## config.mk

```make
export PLATFORM = asap7
export DESIGN_NAME = pll_scan_reconfig_flat
export DESIGN_NICKNAME = d
export VERILOG_FILES = /design/src/rtl/pll_scan_reconfig_if.sv /design/src/rtl/pll_scan_reconfig.sv /design/src/flat_wrapper.sv
export SDC_FILE = /design/constraint.sdc
export NUM_CORES = 1
export LEC_CHECK = 0
export BUFFER_PORTS_ARGS = -buffer_cell BUFx2_ASAP7_75t_R
export CAP_MARGIN = 5
export CORE_AREA = 1.5 1.5 21.6 25.8
export CORNER = WC
export DETAILED_ROUTE_END_ITERATION = 12
export DIE_AREA = 0 0 23.1 27.3
export PLACE_DENSITY = 0.79
export SKIP_LAST_GASP = 1
export SYNTH_ARGS = -nofsm -noshare
export SYNTH_HDL_FRONTEND = slang
export SYNTH_SLANG_ARGS = --single-unit
```

## constraint.sdc

```tcl
# times in ps, capacitances in fF
create_clock -name inclk0 -period 500 [get_ports inclk0]
set_input_delay 100 -clock inclk0 [delete_from_list [all_inputs] [get_ports inclk0]]
set_output_delay 100 -clock inclk0 [all_outputs]
set_load 0.5 [all_outputs]
```

## src/rtl/pll_scan_reconfig_if.sv

```systemverilog
// Request/readback bus between a user block and the PLL scan-chain reconfiguration controller.
interface pll_scan_reconfig_if #(
  parameter int SCAN_LEN = 144
);
  logic                cfg_valid;
  logic                cfg_ready;
  logic                cfg_write;
  logic [SCAN_LEN-1:0] cfg_image;
  logic [SCAN_LEN-1:0] rd_image;
  logic                done;
  logic                err;
  logic                busy;

  modport master (
    output cfg_valid, cfg_write, cfg_image,
    input  cfg_ready, rd_image, done, err, busy
  );

  modport slave (
    input  cfg_valid, cfg_write, cfg_image,
    output cfg_ready, rd_image, done, err, busy
  );
endinterface

```

## src/rtl/pll_scan_reconfig.sv

```systemverilog
// altpll scan-chain controller: reads back the chain image, optionally shifts in and commits a new one.
// scanclk is generated from inclk0; each scanclk period starts on its falling edge.
module pll_scan_reconfig #(
  parameter int SCAN_LEN     = 144,
  parameter int CLK_DIV      = 2,
  parameter int DONE_TIMEOUT = 1024
) (
  input  logic               inclk0,
  input  logic               areset_n,
  pll_scan_reconfig_if.slave cfg,
  output logic               scanclk,
  output logic               scanclkena,
  output logic               scandata,
  output logic               scanread,
  output logic               scanwrite,
  output logic               scanaclr,
  input  logic               scandataout,
  input  logic               scandone
);

  localparam int PW = $clog2(CLK_DIV) + 1;
  localparam int BW = $clog2(SCAN_LEN + 1);
  localparam int TW = $clog2(DONE_TIMEOUT + 1);

  localparam logic [PW-1:0] P_RISE = PW'(CLK_DIV - 1);
  localparam logic [PW-1:0] P_LAST = PW'(2 * CLK_DIV - 1);
  localparam logic [BW-1:0] B_LAST = BW'(SCAN_LEN - 1);
  localparam logic [BW-1:0] B_FULL = BW'(SCAN_LEN);
  localparam logic [TW-1:0] T_MAX  = TW'(DONE_TIMEOUT);

  typedef enum logic [2:0] {
    IDLE, READ, SHIFT, WRITE, WAIT_DONE
  } state_t;

  state_t              state_q, state_d;
  logic [PW-1:0]       pcnt_q;
  logic [BW-1:0]       bcnt_q;
  logic [TW-1:0]       tcnt_q;
  logic [SCAN_LEN-1:0] img_q;
  logic [SCAN_LEN-1:0] rd_q;
  logic                wr_q;
  logic                sd_q;
  logic                ready_q, busy_q, done_q, err_q;
  logic                sclk_q, sclkena_q, sdata_q, sread_q, swrite_q;

  logic pend;     // this edge drives scanclk 1 -> 0 and closes the period
  logic accept;
  logic cap;      // sample scandataout and present the next bit
  logic fin;
  logic fin_err;

  assign pend = (pcnt_q == P_LAST);

  always_comb begin
    state_d = state_q;
    accept  = 1'b0;
    cap     = 1'b0;
    fin     = 1'b0;
    fin_err = 1'b0;
    unique case (state_q)
      IDLE: begin
        if (cfg.cfg_valid) begin
          state_d = READ;
          accept  = 1'b1;
        end
      end
      READ: begin
        if (pend) begin
          state_d = SHIFT;
          cap     = 1'b1;
        end
      end
      SHIFT: begin
        // The final period end captures nothing: every bit was sampled on a preceding falling edge.
        if (pend && bcnt_q < B_LAST) cap = 1'b1;
        if (pend && bcnt_q == B_LAST && wr_q) begin
          state_d = WRITE;
        end else if (bcnt_q == B_FULL) begin
          state_d = IDLE;
          fin     = 1'b1;
        end
      end
      WRITE: begin
        if (pend) state_d = WAIT_DONE;
      end
      WAIT_DONE: begin
        if (sd_q) begin
          state_d = IDLE;
          fin     = 1'b1;
        end else if (tcnt_q == T_MAX) begin
          state_d = IDLE;
          fin     = 1'b1;
          fin_err = 1'b1;
        end
      end
      default: state_d = IDLE;
    endcase
  end

  always_ff @(posedge inclk0 or negedge areset_n) begin
    if (!areset_n) begin
      state_q   <= IDLE;
      pcnt_q    <= '0;
      bcnt_q    <= '0;
      tcnt_q    <= '0;
      img_q     <= '0;
      rd_q      <= '0;
      wr_q      <= 1'b0;
      sd_q      <= 1'b0;
      ready_q   <= 1'b1;
      busy_q    <= 1'b0;
      done_q    <= 1'b0;
      err_q     <= 1'b0;
      sclk_q    <= 1'b0;
      sclkena_q <= 1'b0;
      sdata_q   <= 1'b0;
      sread_q   <= 1'b0;
      swrite_q  <= 1'b0;
    end else begin
      state_q   <= state_d;
      sd_q      <= scandone;
      ready_q   <= (state_d == IDLE);
      busy_q    <= (state_d != IDLE);
      done_q    <= fin;
      sclkena_q <= (state_d != IDLE);
      sread_q   <= (state_d == READ);
      swrite_q  <= (state_d == WRITE);

      if (accept) begin
        wr_q  <= cfg.cfg_write;
        img_q <= cfg.cfg_image;
        err_q <= 1'b0;
      end else if (fin) begin
        err_q <= fin_err;
      end

      if (state_q == IDLE || state_d == IDLE) begin
        pcnt_q <= '0;
        sclk_q <= 1'b0;
      end else begin
        pcnt_q <= pend ? '0 : pcnt_q + 1'b1;
        if (pcnt_q == P_RISE) sclk_q <= 1'b1;
        else if (pend)        sclk_q <= 1'b0;
      end

      if (accept) bcnt_q <= '0;
      else if (state_q == SHIFT && pend && bcnt_q != B_FULL) bcnt_q <= bcnt_q + 1'b1;

      if (state_q == WRITE) tcnt_q <= '0;
      else if (state_q == WAIT_DONE && pend && tcnt_q != T_MAX) tcnt_q <= tcnt_q + 1'b1;

      // Read-only requests feed the captured bit straight back so the chain is left unchanged.
      if (cap) begin
        rd_q    <= (rd_q << 1) | SCAN_LEN'(scandataout);
        sdata_q <= wr_q ? img_q[SCAN_LEN-1] : scandataout;
        img_q   <= img_q << 1;
      end
    end
  end

  assign cfg.cfg_ready = ready_q;
  assign cfg.busy      = busy_q;
  assign cfg.done      = done_q;
  assign cfg.err       = err_q;
  assign cfg.rd_image  = rd_q;
  assign scanclk       = sclk_q;
  assign scanclkena    = sclkena_q;
  assign scandata      = sdata_q;
  assign scanread      = sread_q;
  assign scanwrite     = swrite_q;
  assign scanaclr      = 1'b0;

endmodule

```

## src/flat_wrapper.sv

```systemverilog
// flat-port wrapper written by rule: the top's interface ports become plain ports
module pll_scan_reconfig_flat 
#(
  parameter int SCAN_LEN     = 144,
  parameter int CLK_DIV      = 2,
  parameter int DONE_TIMEOUT = 1024
)
  (inclk0, areset_n, scanclk, scanclkena, scandata, scanread, scanwrite, scanaclr, scandataout, scandone, cfg_cfg_valid, cfg_cfg_write, cfg_cfg_image, cfg_cfg_ready, cfg_rd_image, cfg_done, cfg_err, cfg_busy);
  pll_scan_reconfig_if #(.SCAN_LEN(SCAN_LEN)) cfg_i ();
  input  logic inclk0;
  input  logic areset_n;
  output logic scanclk;
  output logic scanclkena;
  output logic scandata;
  output logic scanread;
  output logic scanwrite;
  output logic scanaclr;
  input  logic scandataout;
  input  logic scandone;
  input wire logic [$bits(cfg_i.cfg_valid)-1:0] cfg_cfg_valid;
  input wire logic [$bits(cfg_i.cfg_write)-1:0] cfg_cfg_write;
  input wire logic [$bits(cfg_i.cfg_image)-1:0] cfg_cfg_image;
  output wire logic [$bits(cfg_i.cfg_ready)-1:0] cfg_cfg_ready;
  output wire logic [$bits(cfg_i.rd_image)-1:0] cfg_rd_image;
  output wire logic [$bits(cfg_i.done)-1:0] cfg_done;
  output wire logic [$bits(cfg_i.err)-1:0] cfg_err;
  output wire logic [$bits(cfg_i.busy)-1:0] cfg_busy;
  assign cfg_i.cfg_valid = cfg_cfg_valid;
  assign cfg_i.cfg_write = cfg_cfg_write;
  assign cfg_i.cfg_image = cfg_cfg_image;
  assign cfg_cfg_ready = cfg_i.cfg_ready;
  assign cfg_rd_image = cfg_i.rd_image;
  assign cfg_done = cfg_i.done;
  assign cfg_err = cfg_i.err;
  assign cfg_busy = cfg_i.busy;
  pll_scan_reconfig #(.SCAN_LEN(SCAN_LEN), .CLK_DIV(CLK_DIV), .DONE_TIMEOUT(DONE_TIMEOUT)) u_core (.inclk0(inclk0), .areset_n(areset_n), .cfg(cfg_i), .scanclk(scanclk), .scanclkena(scanclkena), .scandata(scandata), .scanread(scanread), .scanwrite(scanwrite), .scanaclr(scanaclr), .scandataout(scandataout), .scandone(scandone));
endmodule
```

==> results of run 1 <==
[cell families after synthesis]
group	after synthesis
other cells	2
simple gates	221
xor+xnor	6
compound gates	465
flops	322
buf+inv	421
[final timing paths]
| path | startpoint | to | slack [ps] |
|---|---|---|---|
| max in group asynchronous | areset_n | u_core.img_q[86]$_DFFE_PN0P_ | 298 |
| hold / removal | scandataout | u_core.cfg.rd_image[0]$_DFFE_PN0P_ | 8 |
| setup / recovery | u_core.bcnt_q[3]$_DFFE_PN0P_ | u_core.cfg.rd_image[77]$_DFFE_PN0P_ | 15 |
| min in group asynchronous | areset_n | u_core.cfg.rd_image[68]$_DFFE_PN0P_ | 11 |
| hold reg to reg | u_core.scandata$_DFFE_PN0P_ | u_core.scandata$_DFFE_PN0P_ | 84 |
| setup reg to reg | u_core.bcnt_q[3]$_DFFE_PN0P_ | u_core.cfg.rd_image[77]$_DFFE_PN0P_ | 15 |
[state kept, by name, indices dropped and copies added (netlist names)]
| name | cells |
|---|---|
| u_core.tcnt_q | 11 |
| u_core.scandata | 1 |
| u_core.wr_q | 1 |
| u_core.pcnt_q | 2 |
| u_core.cfg.cfg_ready | 1 |
| u_core.img_q | 144 |
| u_core.scanwrite | 1 |
| u_core.cfg.busy | 1 |
| u_core.sd_q | 1 |
| u_core.scanclk | 1 |
| u_core.cfg.err | 1 |
| u_core.cfg.rd_image | 144 |
| u_core.bcnt_q | 8 |
| u_core.cfg.done | 1 |
| u_core.scanread | 1 |
| u_core.state_q | 3 |
[routing by layer]
| metal | routed length [microns] | GRT usage [%] |
|---|---|---|
| M6 | 0 | 0 |
| M3 | 2210 | 17.1 |
| M2 | 1680 | 21.3 |
| M7 | 0 | 0 |
| M5 | 166 | 1.96 |
| M4 | 728 | 3.23 |
[synthesized netlist by cell type (7+ instances only)]
library cell / n
DFFASRHQNx1: 322
INVx1: 308
NAND2x1: 153
AO32x1: 144
OA21x2: 144
AO21x1: 103
BUFx2: 68
AO21x2: 50
BUFx3: 29
AND3x1: 14
AND2x2: 12
OR3x1: 11
OA211x2: 10
BUFx5: 8
OAI21x1: 8
NOR2x1: 7
OR2x2: 7
[worst register-to-register path, stage delays in order (launching register included)]
cell	delay (ps)
DFFASRHQNx1	103
OR4x2	77
AO21x1	42
AOI21x1	31
BUFx6f	43
BUFx3	84
OA21x2	65
[final cells by class]
| cell class | instances | area, sq um | share of cell area, % |
|---|---|---|---|
| Timing Repair Buffer | 358 | 27.4 | 10.6 |
| Clock inverter | 5 | 0.671 | 0.258 |
| Tap cell | 178 | 5.19 | 2.00 |
| Clock buffer | 27 | 7.14 | 2.75 |
| Multi-Input combinational cell | 692 | 69.5 | 26.8 |
| Inverter | 308 | 13.5 | 5.19 |
| Sequential cell | 322 | 122 | 47.0 |
| Tie cell | 323 | 14.1 | 5.44 |
[report_power, final]
part	switching [mW]	leakage [nW]	internal, mW
combinational	0.529	1340	0.584
clock	0.203	160	0.238
sequential	0.136	779	0.988
[stage by stage]
stage	cell area (sq um)	total power, mW
floorplan	229	1.98
global placement	252	2.22
detailed placement	252	2.24
CTS	260	2.69
global route	260	2.78
finish	260	2.68
==> reports/qor.yml, run 1 <==
floorplan:
  die_y_microns: 27.3
  rows: 89
  fp.dieW_microns: 23.1
  io_pins: 304
  dieArea_sq_um: 631
  start_util_pct: 44.6
  core-area_sq_um: 483
synth:
  synth_xor_area_share_pct: 0.447
  ys_ff_latch: 322
  synth_comb_area_leader: "compound AO/OA/AOI/OAI gates"
  yosys.cell_types.count: 36
  syn_area_per_cell_sq_um: 0.150
  ys_top_cells_by_area: "DFFASRHQNx1 (57%), AO32x1 (7.8%), OA21x2 (6.8%), INVx1 (6.3%), NAND2x1 (6.2%)"
  syn_inst: 1437
  synth-seq-area-share_pct: 56.7
  synth-compound-area-share_pct: 22.5
  synth_simple_gate_area_share_pct: 9.27
  ys_warn_count: 1
  async_reset_ff_share_pct: 100
  yosysTopAreaCellShare_pct: 56.7
  synthAdderAreaFrac_pct: 0
  synthFlopType: "DFFASRHQNx1"
  netlist_area_sq_um: 215
  yosys.area.top_type: "DFFASRHQNx1"
setup_path:
  cp_top_family: "compound AO/OA/AOI/OAI gates"
  critPathKind: "flip-flop to flip-flop"
  reg2reg_depth: 6
  slowest_delay_ps: 103
  critPathLaunchType: "flip-flop"
  critPathRequiredTime_ps: 587
  path_depth: 6
  path_cells: "OR4x2, AO21x1, AOI21x1, BUFx6f, BUFx3, OA21x2"
  crit_fanout: 30
  slowest_stage: "DFFASRHQNx1"
  critPathArrivalTime_ps: 573
  cp_num_buf_inv: 2
  worstSetupEndpointType: "flip-flop"
hold_path:
  hold_class: "primary input to flip-flop"
  min_path_cells: 2
sta:
  setup_slack_ps: 14.6
  setup-tns-final_ps: 0
  setup_viol: 0
  post-route-min-period_ps: 485
  rsz0062_at_grt: "false"
  finClkSkew_ps: 13.6
  fin_crit_sh_pct: 97.1
  max-slew-margin-rel_pct: 37.8
  drv_slew: 0
  fmax_mhz: 2060
  finalHoldViolations: 0
  hold_slack_ps: 8.08
  tightest_slew_ps: 199
power:
  power.density_mw_per_mm2: 10300
  p_leak_nw: 2280
  peakVddDrop_mv: 3.75
placed_design:
  place.gp.congestion: 0.577
  place_ws_ps: 30.4
  port_buffers: 302
  dp_hpwl_mm: 3.50
  place_inst: 2178
global_routing:
  grt_pass1_wl_mm: 7.46
  first_global_vias: 14100
  grt_max_degree: 74
  grt.total_usage_pct: 8.85
  grt-ovfl-total: 0
clocking:
  cts_buffer_depth: 3
  clock-sinks: 322
  cts_made_buffers: 19
  clkTransAtPathRegs_ps: 24
  post-cts-setup-buffer-count: 0
  clk_latency_ps: 127
  cts_hold_buf: 3
  clock-root-buffer: "BUFx8"
  ctsResizeCount: 0
  cts_tree: "built"
  cts_max_level: 1
detailed_routing:
  first_pass_iters: 4
  vias: 15500
  wl_per_cell_microns: 2.16
  drc_errors: 0
  wl_mm: 4.78
  avgViaCountPerCell: 7.02
  ant_nets: 0
  drt_iter0_drc: 534
layout:
  layout-drive-gt1-share_pct: 30.8
  diodes: 0
  nets: 2174
  stdcell_count: 2213
  utilization_pct: 53.8
  syn_to_final_growth_pct: 20.5
  final_cell_mix: "BUFx2 (323), DFFASRHQNx1 (322), TIEHIx1 (322), INVx1 (308), NAND2x1 (153)"
  mostFrequentLayoutCell: "BUFx2"
  num-fill-cells: 2342
run_status:
  status: "finished clean"
run:
  drv_cap: 0
No activity file was read; power rests on OpenSTA's default activity.
==> inputs of run 2 (changes only) <==
Settings changed: CORE_AREA 1.5 1.5 21.6 25.8 to 1.5 1.5 27.8 20.2, DIE_AREA 0 0 23.1 27.3 to 0 0 29.3 21.7, PLACE_DENSITY 0.79 to 0.78, REMOVE_ABC_BUFFERS from default to 1.
==> run 2 against run 1 <==
  * Sequential cell count unchanged
  * Global-route usage about the same
  * Final cell count down 0.36%
==> reports/qor.yml, run 2 (synthesis results as in run 1) <==
sta:
  finalHoldViolations: 0
  tightest_slew_ps: 319
  finClkSkew_ps: 12.1
  rsz0062_at_grt: "false"
  max-slew-margin-rel_pct: 0.370
  drv_slew: 0
  fin_crit_sh_pct: 96.7
  post-route-min-period_ps: 483
  setup_viol: 0
  fmax_mhz: 2070
clocking:
  cts_max_level: 1
  cts_hold_buf: 3
  clock-root-buffer: "BUFx8"
  clock-sinks: 322
  clkTransAtPathRegs_ps: 24
  post-cts-setup-buffer-count: 0
  cts_made_buffers: 18
  cts_tree: "built"
  clk_latency_ps: 126
  cts_buffer_depth: 3
  ctsResizeCount: 0
global_routing:
  grt-ovfl-total: 0
  first_global_vias: 14000
  grt_pass1_wl_mm: 7.53
  grt_max_degree: 123
  grt.total_usage_pct: 8.83
layout:
  syn_to_final_growth_pct: 20.1
  utilization_pct: 53.7
  nets: 2173
  final_cell_mix: "BUFx2 (332), DFFASRHQNx1 (322), TIEHIx1 (322), INVx1 (308), NAND2x1 (153)"
  diodes: 0
  seqCellArea_sq_um: 122
  mostFrequentLayoutCell: "BUFx2"
  num-fill-cells: 2344
  layout-drive-gt1-share_pct: 30.8
  multi_input_area_sq_um: 69.5
  postLayoutCellArea_sq_um: 259
power:
  power.switching_mw: 0.865
  comb_power_share_pct: 41.6
  swShare_pct: 32.5
  p_int_mw: 1.79
  p_leak_nw: 2260
  power.density_mw_per_mm2: 10300
  pwr-share-clk_pct: 16.1
  pwr-share-seq_pct: 42.3
  peakVddDrop_mv: 4.25
detailed_routing:
  ant_nets: 0
  m2_length_mm: 1.69
  drt_iter0_drc: 542
  first_pass_iters: 5
  wl_m4_microns: 752
  top_layer_used: "M5"
  vias: 15600
  avgViaCountPerCell: 7.09
  wl_per_cell_microns: 2.19
  route.m3.wl_mm: 2.24
  drc_errors: 0
  wl_mm: 4.84
setup_path:
  crit_fanout: 44
  critPathRequiredTime_ps: 615
  critPathKind: "flip-flop to flip-flop"
  rrSetupSlack_ps: 17
  critPathLaunchType: "flip-flop"
  critPathArrivalTime_ps: 599
  worstSetupEndpointType: "flip-flop"
placed_design:
  placed_area_sq_um: 251
  place.gp.congestion: 0.546
  port_buffers: 302
  dp_hpwl_mm: 3.51
floorplan:
  io_pins: 304
  rows: 68
  dieArea_sq_um: 636
  core-area_sq_um: 482
  fp.dieW_microns: 29.3
  start_util_pct: 44.7
  die_y_microns: 21.7
run_status:
  status: "finished clean"
run:
  drv_cap: 0
hold_path:
  hold_class: "primary input to flip-flop"
==> run 2: cell types whose count changed in the layout (fill, tap and decap cells not counted) <==
cell          change
BUFx2             +9
BUFx10            -1
BUFx3             -4
BUFx6f            -2
BUFx8             -1
CKINVDCx6p67      -1
INVx3             -1
==> run 2: power groups by stage <==
| stage | clock [mW] | sequential (mW) | combinational [mW] |
|---|---|---|---|
| final | 0.429 | 1.13 | 1.11 |
| after global routing | 0.451 | 1.14 | 1.17 |
| after CTS | 0.433 | 1.13 | 1.11 |
| after detailed placement | 0 | 1.14 | 1.11 |
| after global placement | 0 | 1.13 | 1.09 |
| after floorplan | 0 | 1.12 | 0.882 |
==> run 2: critical path: stages (launching register included) <==
cell and delay, ps:
DFFASRHQNx1 104, OR4x2 79, AO21x1 42, AO21x2 58, BUFx5 67, AO32x1 66, AO21x2 40
==> run 2: worst paths after layout <==
kind	startpoint	end	cells past startpoint
max	u_core.bcnt_q[3]$_DFFE_PN0P_	u_core.img_q[85]$_DFFE_PN0P_	6
min	scandataout	u_core.cfg.rd_image[0]$_DFFE_PN0P_	2
max reg2reg	u_core.bcnt_q[3]$_DFFE_PN0P_	u_core.img_q[85]$_DFFE_PN0P_	6
min reg2reg	u_core.scandata$_DFFE_PN0P_	u_core.scandata$_DFFE_PN0P_	1
max in group asynchronous	areset_n	u_core.img_q[43]$_DFFE_PN0P_	3
min in group asynchronous	areset_n	u_core.cfg.rd_image[63]$_DFFE_PN0P_	2
==> run 2: layer usage <==
layer,track usage [%],vias to the layer above
M5,1.66,0
M2,21.8,8566
M3,16.5,1290
M6,0,0
M4,3.59,210
M1,-,5574
M7,0,-
==> run 2: stage by stage <==
stage               setup TNS (ps)  instances  hold WS (ps)  power (mW)  setup WS [ps]
floorplan                  -481860       1645          57.2        2.00          -1804
global placement                 0       2170          95.4        2.22           42.4
detailed placement               0       2170          97.2        2.24           30.9
CTS                              0       2204          1.16        2.67           22.4
global route                     0       2205          3.79        2.77           2.86
finish                           0       2205          13.4        2.66           16.6
==> run 2: area by class of cell <==
type                            instances  area share (%)
Timing Repair Buffer                  358            10.5
Inverter                              308            5.21
Sequential cell                       322            47.2
Clock inverter                          3          0.0959
Multi-Input combinational cell        692            26.9
Tie cell                              323            5.46
Tap cell                              171            1.93
Clock buffer                           28            2.70
==> inputs of run 3 (changes only) <==
Settings changed: CTS_BUF_LIST from default to BUFx16f_ASAP7_75t_R.
==> run 3 against run 2 <==
  * The run now ends with slew limit unresolved
  * Sequential power is essentially flat
  * Sequential share of layout area up 0.11 points
  * Utilization shrank 0.13 points
  * Clock power is 3% lower
  * First-iteration DRC count up 9.8%
  * Sequential cell count unchanged
  * Worst setup slack improved by 1.4 ps
  * Via count shrank 0.57%
  * Fmax up 0.30%
  * Register-to-register slack about the same
  * Hold slack better by 6.7 ps
  * Critical endpoint unchanged
==> reports/qor.yml, run 3 (synthesis results as in run 1) <==
run_status:
  status: "finished, violations left"
  violations: "slew limit"
setup_path:
  cp_num_buf_inv: 1
  slowest_delay_ps: 104
  r2r_end: "u_core.img_q[85]$_DFFE_PN0P_"
  path_cells: "OR4x2, AO21x1, AO21x2, BUFx5, AO32x1, AO21x2"
  critPathArrivalTime_ps: 572
  slowest_stage: "DFFASRHQNx1"
  critPathLaunchType: "flip-flop"
  r2r-start: "u_core.bcnt_q[3]$_DFFE_PN0P_"
  critPathRequiredTime_ps: 590
  rrSetupSlack_ps: 18
  worstSetupEndpointType: "flip-flop"
  cp_top_family: "compound AO/OA/AOI/OAI gates"
  worst_path_most_repeated_cell: "AO21x2"
  reg2reg_depth: 6
  startpoint: "u_core.bcnt_q[3]$_DFFE_PN0P_"
  critPathKind: "flip-flop to flip-flop"
  crit_fanout: 44
clocking:
  ctsResizeCount: 0
  clock-sinks: 322
  cts_tree: "built"
  clock-root-buffer: "BUFx16f"
  post-cts-setup-buffer-count: 0
  cts_made_buffers: 18
  clkTransAtPathRegs_ps: 24
  clk_latency_ps: 101
  cts_hold_buf: 1
  cts_max_level: 1
  cts_buffer_depth: 3
sta:
  fin_crit_sh_pct: 96.4
  finClkSkew_ps: 10.2
  max-slew-margin-rel_pct: -0.916
  fmax_mhz: 2070
  tightest_slew_ps: 323
  finalHoldViolations: 0
  rsz0062_at_grt: "false"
  drv_slew: 8
  hold_slack_ps: 20.1
  setup_viol: 0
  post-route-min-period_ps: 482
floorplan:
  fp.dieW_microns: 29.3
  io_pins: 304
  dieArea_sq_um: 636
  start_util_pct: 44.7
  core-area_sq_um: 482
  die_y_microns: 21.7
  rows: 68
detailed_routing:
  drc_errors: 0
  drt_iter0_drc: 595
  vias: 15600
  wl_mm: 4.85
  ant_nets: 0
  first_pass_iters: 4
  wl_per_cell_microns: 2.20
  avgViaCountPerCell: 7.06
layout:
  final_cell_mix: "BUFx2 (326), DFFASRHQNx1 (322), TIEHIx1 (322), INVx1 (311), NAND2x1 (153)"
  mostFrequentLayoutCell: "BUFx2"
  nets: 2170
  syn_to_final_growth_pct: 19.8
  diodes: 0
  layout-drive-gt1-share_pct: 30.5
hold_path:
  hold_class: "primary input to async pin"
global_routing:
  grt.total_usage_pct: 8.84
  grt_pass1_wl_mm: 7.54
  grt_max_degree: 123
  first_global_vias: 14000
  grt-ovfl-total: 0
power:
  power.density_mw_per_mm2: 10300
  peakVddDrop_mv: 4.27
  p_leak_nw: 2250
  p_total_mw: 2.65
placed_design:
  port_buffers: 302
  dp_hpwl_mm: 3.51
  place.gp.congestion: 0.546
run:
  drv_cap: 0
[run 3: cell count changes in the layout (fill, tap and decap cells not counted), sizes merged]
cell	delta
BUF	-12
INV	+9
[run 3: cell type report]
cell class / instances / area (sq um)
multi-input combinational: 692 / 69.5
tap: 171 / 4.99
inverter: 308 / 13.5
clock buffer: 19 / 6.09
fill: 2338 / 224
timing repair buffer: 355 / 27.0
sequential: 322 / 122
clock inverter: 12 / 0.729
tie: 323 / 14.1
[run 3: worst reg2reg max path, stage delays in order, from the launching register on]
cell	delay (ps)
DFFASRHQNx1	104
OR4x2	79
AO21x1	42
AO21x2	59
BUFx5	68
AO32x1	82
AO21x2	40
[run 3: worst max path at each step]
stage	end	cells past startpoint	slack, ps
3_3_place_gp	u_core.img_q[85]$_DFFE_PN0P_	6	42
4_1_cts	u_core.cfg.rd_image[0]$_DFFE_PN0P_	6	23
5_1_grt	u_core.cfg.rd_image[98]$_DFFE_PN0P_	6	5
6_report	u_core.img_q[85]$_DFFE_PN0P_	6	18
3_5_place_dp	u_core.cfg.rd_image[98]$_DFFE_PN0P_	6	31
2_1_floorplan	u_core.img_q[100]$_DFFE_PN0P_	5	-1804
[run 3: per-layer routing]
metal	track usage [%]	wire length, microns	vias up
M1	-	-	5568
M2	21.8	1730	8545
M4	3.53	714	207
M3	16.6	2240	1231
M5	1.67	162	0
M7	0	0	-
M6	0	0	0
[run 3: stage by stage]
stage	TNS [ps]	cells	util (%)	worst slack [ps]	cell area, sq um
floorplan	-481860	1645	-	-1804	219
global placement	0	2170	52.1	42.4	251
detailed placement	0	2170	52.1	30.9	251
CTS	0	2202	53.5	23.0	258
global route	0	2202	53.5	5.21	258
finish	0	2202	53.5	18.1	258
[run 3: power by group]
group          switching [mW]  internal [mW]
Combinational           0.528          0.579
Sequential              0.138          0.987
Clock                   0.204          0.210
Total                   0.870           1.78
